--- src/rtl/timer_unit.sv ---
// Loadable timer/counter with strobe-source select, power-of-two prescaler,
// free-run / auto-reload / one-shot modes, compare strobe and sticky overflow flag.
module timer_unit #(
  parameter int WIDTH    = 8,
  parameter int PS_SEL_W = 3
) (
  input  logic                clk,
  input  logic                reset,
  input  logic                en,
  input  logic                tick0,
  input  logic                tick1,
  input  logic                tick_sel,
  input  logic [PS_SEL_W-1:0] ps_sel,
  input  logic [1:0]          mode,
  input  logic                load,
  input  logic [WIDTH-1:0]    load_val,
  input  logic [WIDTH-1:0]    reload_val,
  input  logic [WIDTH-1:0]    cmp_val,
  input  logic                ovf_clr,
  output logic [WIDTH-1:0]    tmr,
  output logic                ovf_pulse,
  output logic                ovf_flag,
  output logic                cmp_match,
  output logic                running
);

  localparam int PS_W  = (1 << PS_SEL_W) - 1;
  localparam int PS_W1 = PS_W + 1;

  localparam logic [1:0] MODE_RELOAD  = 2'b01;
  localparam logic [1:0] MODE_ONESHOT = 2'b10;

  // Terminal prescaler count for a divide ratio of 2^sel; computed one bit
  // wider so the largest exponent does not wrap before the subtraction.
  function automatic logic [PS_W-1:0] ps_limit(input logic [PS_SEL_W-1:0] sel);
    logic [PS_W1-1:0] pow;
    pow = PS_W1'(1) << sel;
    return PS_W'(pow - PS_W1'(1));
  endfunction

  function automatic logic [WIDTH-1:0] next_count(
    input logic [WIDTH-1:0] cur,
    input logic [1:0]       md,
    input logic [WIDTH-1:0] rld
  );
    if (cur != '1)
      return cur + WIDTH'(1);
    else if (md == MODE_RELOAD)
      return rld;
    else
      return '0;
  endfunction

  logic [PS_W-1:0]  ps_cnt;
  logic             acc;
  logic             step;
  logic             ovf;
  logic [WIDTH-1:0] tmr_nxt;

  always_comb begin
    acc     = en & running & (tick_sel ? tick1 : tick0);
    step    = acc & (ps_cnt >= ps_limit(ps_sel));
    ovf     = step & (tmr == '1);
    tmr_nxt = next_count(tmr, mode, reload_val);
  end

  always_ff @(posedge clk) begin
    if (reset) begin
      tmr       <= '0;
      ps_cnt    <= '0;
      ovf_pulse <= 1'b0;
      ovf_flag  <= 1'b0;
      cmp_match <= 1'b0;
      running   <= 1'b1;
    end else if (load) begin
      // A load overrides any step in the same cycle and re-arms the counter.
      tmr       <= load_val;
      ps_cnt    <= '0;
      running   <= 1'b1;
      ovf_pulse <= 1'b0;
      cmp_match <= 1'b0;
      if (ovf_clr)
        ovf_flag <= 1'b0;
    end else begin
      if (acc)
        ps_cnt <= step ? '0 : ps_cnt + PS_W'(1);
      if (step)
        tmr <= tmr_nxt;
      ovf_pulse <= ovf;
      cmp_match <= step & (tmr_nxt == cmp_val);
      if (ovf && mode == MODE_ONESHOT)
        running <= 1'b0;
      // Set beats clear when both land on the same edge.
      ovf_flag <= ovf | (ovf_flag & ~ovf_clr);
    end
  end

endmodule

--- config.mk ---
export PLATFORM = ihp-sg13g2
export DESIGN_NAME = timer_unit
export DESIGN_NICKNAME = d
export VERILOG_FILES = /design/src/rtl/timer_unit.sv
export SDC_FILE = /design/constraint.sdc
export NUM_CORES = 1
export LEC_CHECK = 0
export BUFFER_PORTS_ARGS = -buffer_cell sg13g2_buf_2
export CAP_MARGIN = 15
export CORE_MARGIN = 35
export CORE_UTILIZATION = 57
export CTS_CLUSTER_DIAMETER = 60
export DETAILED_ROUTE_END_ITERATION = 16
export GPL_TIMING_DRIVEN = 0
export HOLD_SLACK_MARGIN = 0.1
export PLACE_DENSITY = 0.87
export REMOVE_ABC_BUFFERS = 1
export SLEW_MARGIN = 30
export SYNTH_ARGS = -nofsm -noshare
export SYNTH_HDL_FRONTEND = slang
export SYNTH_SLANG_ARGS = --single-unit
--- constraint.sdc ---
create_clock -name clk -period 2.5 [get_ports clk]
set_input_delay 0.5 -clock clk [delete_from_list [all_inputs] [get_ports clk]]
set_output_delay 0.5 -clock clk [all_outputs]
set_load 0.02 [all_outputs]
==> metrics.md <==
| Metric | Value |
|---|---|
| Worst-margin pin slew | between 300 and 400 ps |
| Compound-cell area share of the yosys netlist | a little under an eighth |
| Xor/xnor share of the synthesized area | ~7.9% |
| Final Skew | just under 5 ps |
| Chip Height | around 140 µm |
| Overall Global Routing Usage | between 4 and 5% |
| Synth area leaders | dfrbpq_1, mux2_1, nor2_1, xor2_1, nand2_1 |
| Placed instance area | 3140 µm² |
| Root Driver | buf_2 |
| Synth top area share | 36.3% |
| Yosys reg bits | 19 |
| N_diodes | 0 |
| Post-DP HPWL | approximately 5500 µm |
| DR iter-0 viols | between 50 and 60 |
| Vias in the first global route | about 1,400 |
| Crit path DAT | around 1700 ps |
| IO Pins | a little under 50 |
| Setup bufs post-CTS | 0 |
| Initial antenna violation count | 0 |
| Nets@finish | about 290 |
| Sequential cell fraction of total power | between 60 and 70% |
| CTS tree | done |
| TritonCTS Buffers | 5 |
| Power density cells | 195 nW/µm² |
| Largest family of logic cells by synthesized area | simple AND/OR/NAND/NOR gates |
| Hold Buf Count CTS | 0 |
| Worst-path clk slew | approximately 60 ps |
| Critical path type | flip-flop to flip-flop |
| Routed WL | about 6500 µm |
| CP required | approximately 2500 ps |
| CP startpoint | tmr[0] |
| Largest net degree at the start of global routing | 9 |
| Min-delay src | ovf_flag |
| Sequential-to-total area share from yosys stat | roughly 36% |
| Area Overhead vs Synth | 24.2% |
| Status | finished, final reports clean |
| CTS H-tree depth | 2 |
| Combinational power share | between 10% and 20% |
| Yosys cell types | 29 |
| DRC Markers | 0 |
| Vias per cell | ~5.6 |
| Mapped Avg Cell Area | 14.1 µm² |
| Final Setup Violations | 0 |
| CP Capture Type | flip-flop |
| Max Cap Violations | 0 |
| Final instance area | roughly 3200 µm² |
| Commonest non-fill, non-tap cell in the layout | buf_2 |
| Net Sw Frac | 19.7% |
| Die footprint | 18,800 µm² |
| Drt wl/cell | 25.6 µm |
| Worst hold path class | flip-flop to flip-flop |
| RR Startpoint | tmr[0] |
| Core area | between 4000 and 5000 µm² |
| Post-Syn Instances | approximately 180 |
| Clock Tree Buf Depth | 2 |
| Post-synthesis mux area share | approximately 6.4% |
| Die width | approximately 140 µm |
| Clock latency on the worst-skew pair | between 150 and 200 ps |
| Peak supply drop | 1.36 mV |
| Yosys warns | 1 |
| First-pass GRT wire length | around 9700 µm |
| RSZ-0062 raised after global routing | no |
| Period utilisation layout | about 68% |
| Std-Cell Rows | 17 |
| Simple-Gate Fraction of Synth Area | between 30% and 40% |
| Share of layout cells above drive strength 1 | 21.6% |
| Fillers | ~230 |
| Initial core utilization | approximately three fifths |
| Mapped Area | 2570 µm² |
| Worst Path Max Fanout | 8 |
| P_int | approximately 0.0005 W |
| Clock Sinks | 19 |
| First-pass iteration count of the detailed router | 4 |
| Slew HR | between 80% and 90% |
| Via count | ~1,400 |
| ANT nets after route | 0 |
| Post-route minimum period | around 1700 ps |
| Commonest non-fill, non-tap cells in the layout | buf_2, nor2_1, dfrbpq_1, tiehi, nand2_1 |
| CP startpoint kind | flip-flop |
| Final-report hold violation count | 0 |
| Net load switching power | roughly 0.00012 W |
| Slew Limit Fails | 0 |
| Yosys top cell by area | dfrbpq_1 |
| Global placement routability congestion | 0.548 |
| Setup TNS | 0 ps |
| Fmax achieved | 0.588 GHz |
| Max-fanout violation count | 0 |
| Number of well taps | 0 |
| Power share of the clock group | approximately 17% |
| LEAKAGE | a little over 80 nW |
| PostCTS Resize Cnt | 0 |
| Remaining global-route overflow | 0 |
| IO buf count | 48 |
synth_stat cells (all sizes together):
| library cell | number |
|---|---|
| xor2 | 8 |
| nor4 | 4 |
| a21oi | 9 |
| and4 | 2 |
| nand2 | 15 |
| and3 | 2 |
| a21o | 2 |
| mux2 | 9 |
| nor3 | 8 |
| nor2 | 22 |
| nand4 | 7 |
| or2 | 2 |
| inv | 8 |
| o21ai | 12 |
| a22oi | 5 |
| buf | 4 |
| or3 | 3 |
| nand3 | 6 |
| nand3b | 3 |
| and2 | 6 |
| dfrbpq | 19 |
| nand2b | 10 |
| nor2b | 7 |
| tiehi | 1 |
| a221oi | 2 |
| xnor2 | 6 |
worst max-delay path, cell delays in order, from the launching register on:
cell and delay (ps):
dfrbpq_1 280, nand4_1 350, nor4_2 320, a22oi_1 190
xor2_1 110, nand4_1 130, nor3_1 180
registers in the layout (all words and copies together), names as in the netlist:
name,flops
ovf_flag,1
ovf_pulse,1
ps_cnt,7
cmp_match,1
running,1
tmr,8
power by group through the flow:
stage           logic, W  clock network, W  registers, W
2_1_floorplan  0.0000445                 0      0.000432
6_report       0.0000900          0.000108      0.000424
5_1_grt        0.0000975          0.000122      0.000424
3_5_place_dp   0.0000887                 0      0.000430
4_1_cts        0.0000890          0.000111      0.000423
3_3_place_gp   0.0000856                 0      0.000430
path summary, 6_finish.rpt:
path | end | slack [ps] | cells after the start
max reg2reg | cmp_match | 800 | 6
min | ovf_flag | 320 | 2
min reg2reg | ovf_flag | 320 | 2
max | cmp_match | 800 | 6
logic make-up (layout without fill, tap and decap cells):
logic type	count (synthesis)	count (layout)
and+or+nand+nor	97	97
AOI/OAI and AO/OA	30	30
DFF	19	19
xor gates and xnor gates	14	14
buffers and inverters	12	67
muxes	9	9
other	1	19
through the flow:
step           total power [W]  cells  util (%)  setup slack [ps]  hold WS (ps)
5_1_grt               0.000643    255      74.4               688           333
6_report              0.000622    255      74.4               798           316
3_3_place_gp          0.000516    244      72.3               281           292
4_1_cts               0.000623    255      74.4               833           317
2_1_floorplan         0.000477    196         -               697           317
3_5_place_dp          0.000519    249      73.2               732           301
final cells by class:
class / instances / area (µm²) / share of cell area [%]
multi-input combinational: 150 / 1550 / 48.7
inverter: 8 / 43.5 / 1.37
timing repair buffer: 53 / 472 / 14.8
clock buffer: 5 / 45.4 / 1.42
clock inverter: 1 / 5.44 / 0.171
sequential: 19 / 931 / 29.2
tie: 19 / 138 / 4.33
layer usage:
| layer | track usage [%] | vias to the layer above | routed length (µm) | share of wire [%] |
|---|---|---|---|---|
| Metal3 | 6.96 | 22 | 2770 | 42 |
| Metal1 | - | 777 | - | - |
| Metal4 | 0 | 0 | 108 | 1.7 |
| Metal5 | 0 | - | 0 | 0 |
| Metal2 | 11.7 | 632 | 3650 | 56 |
(Power assumes the default switching activity.)
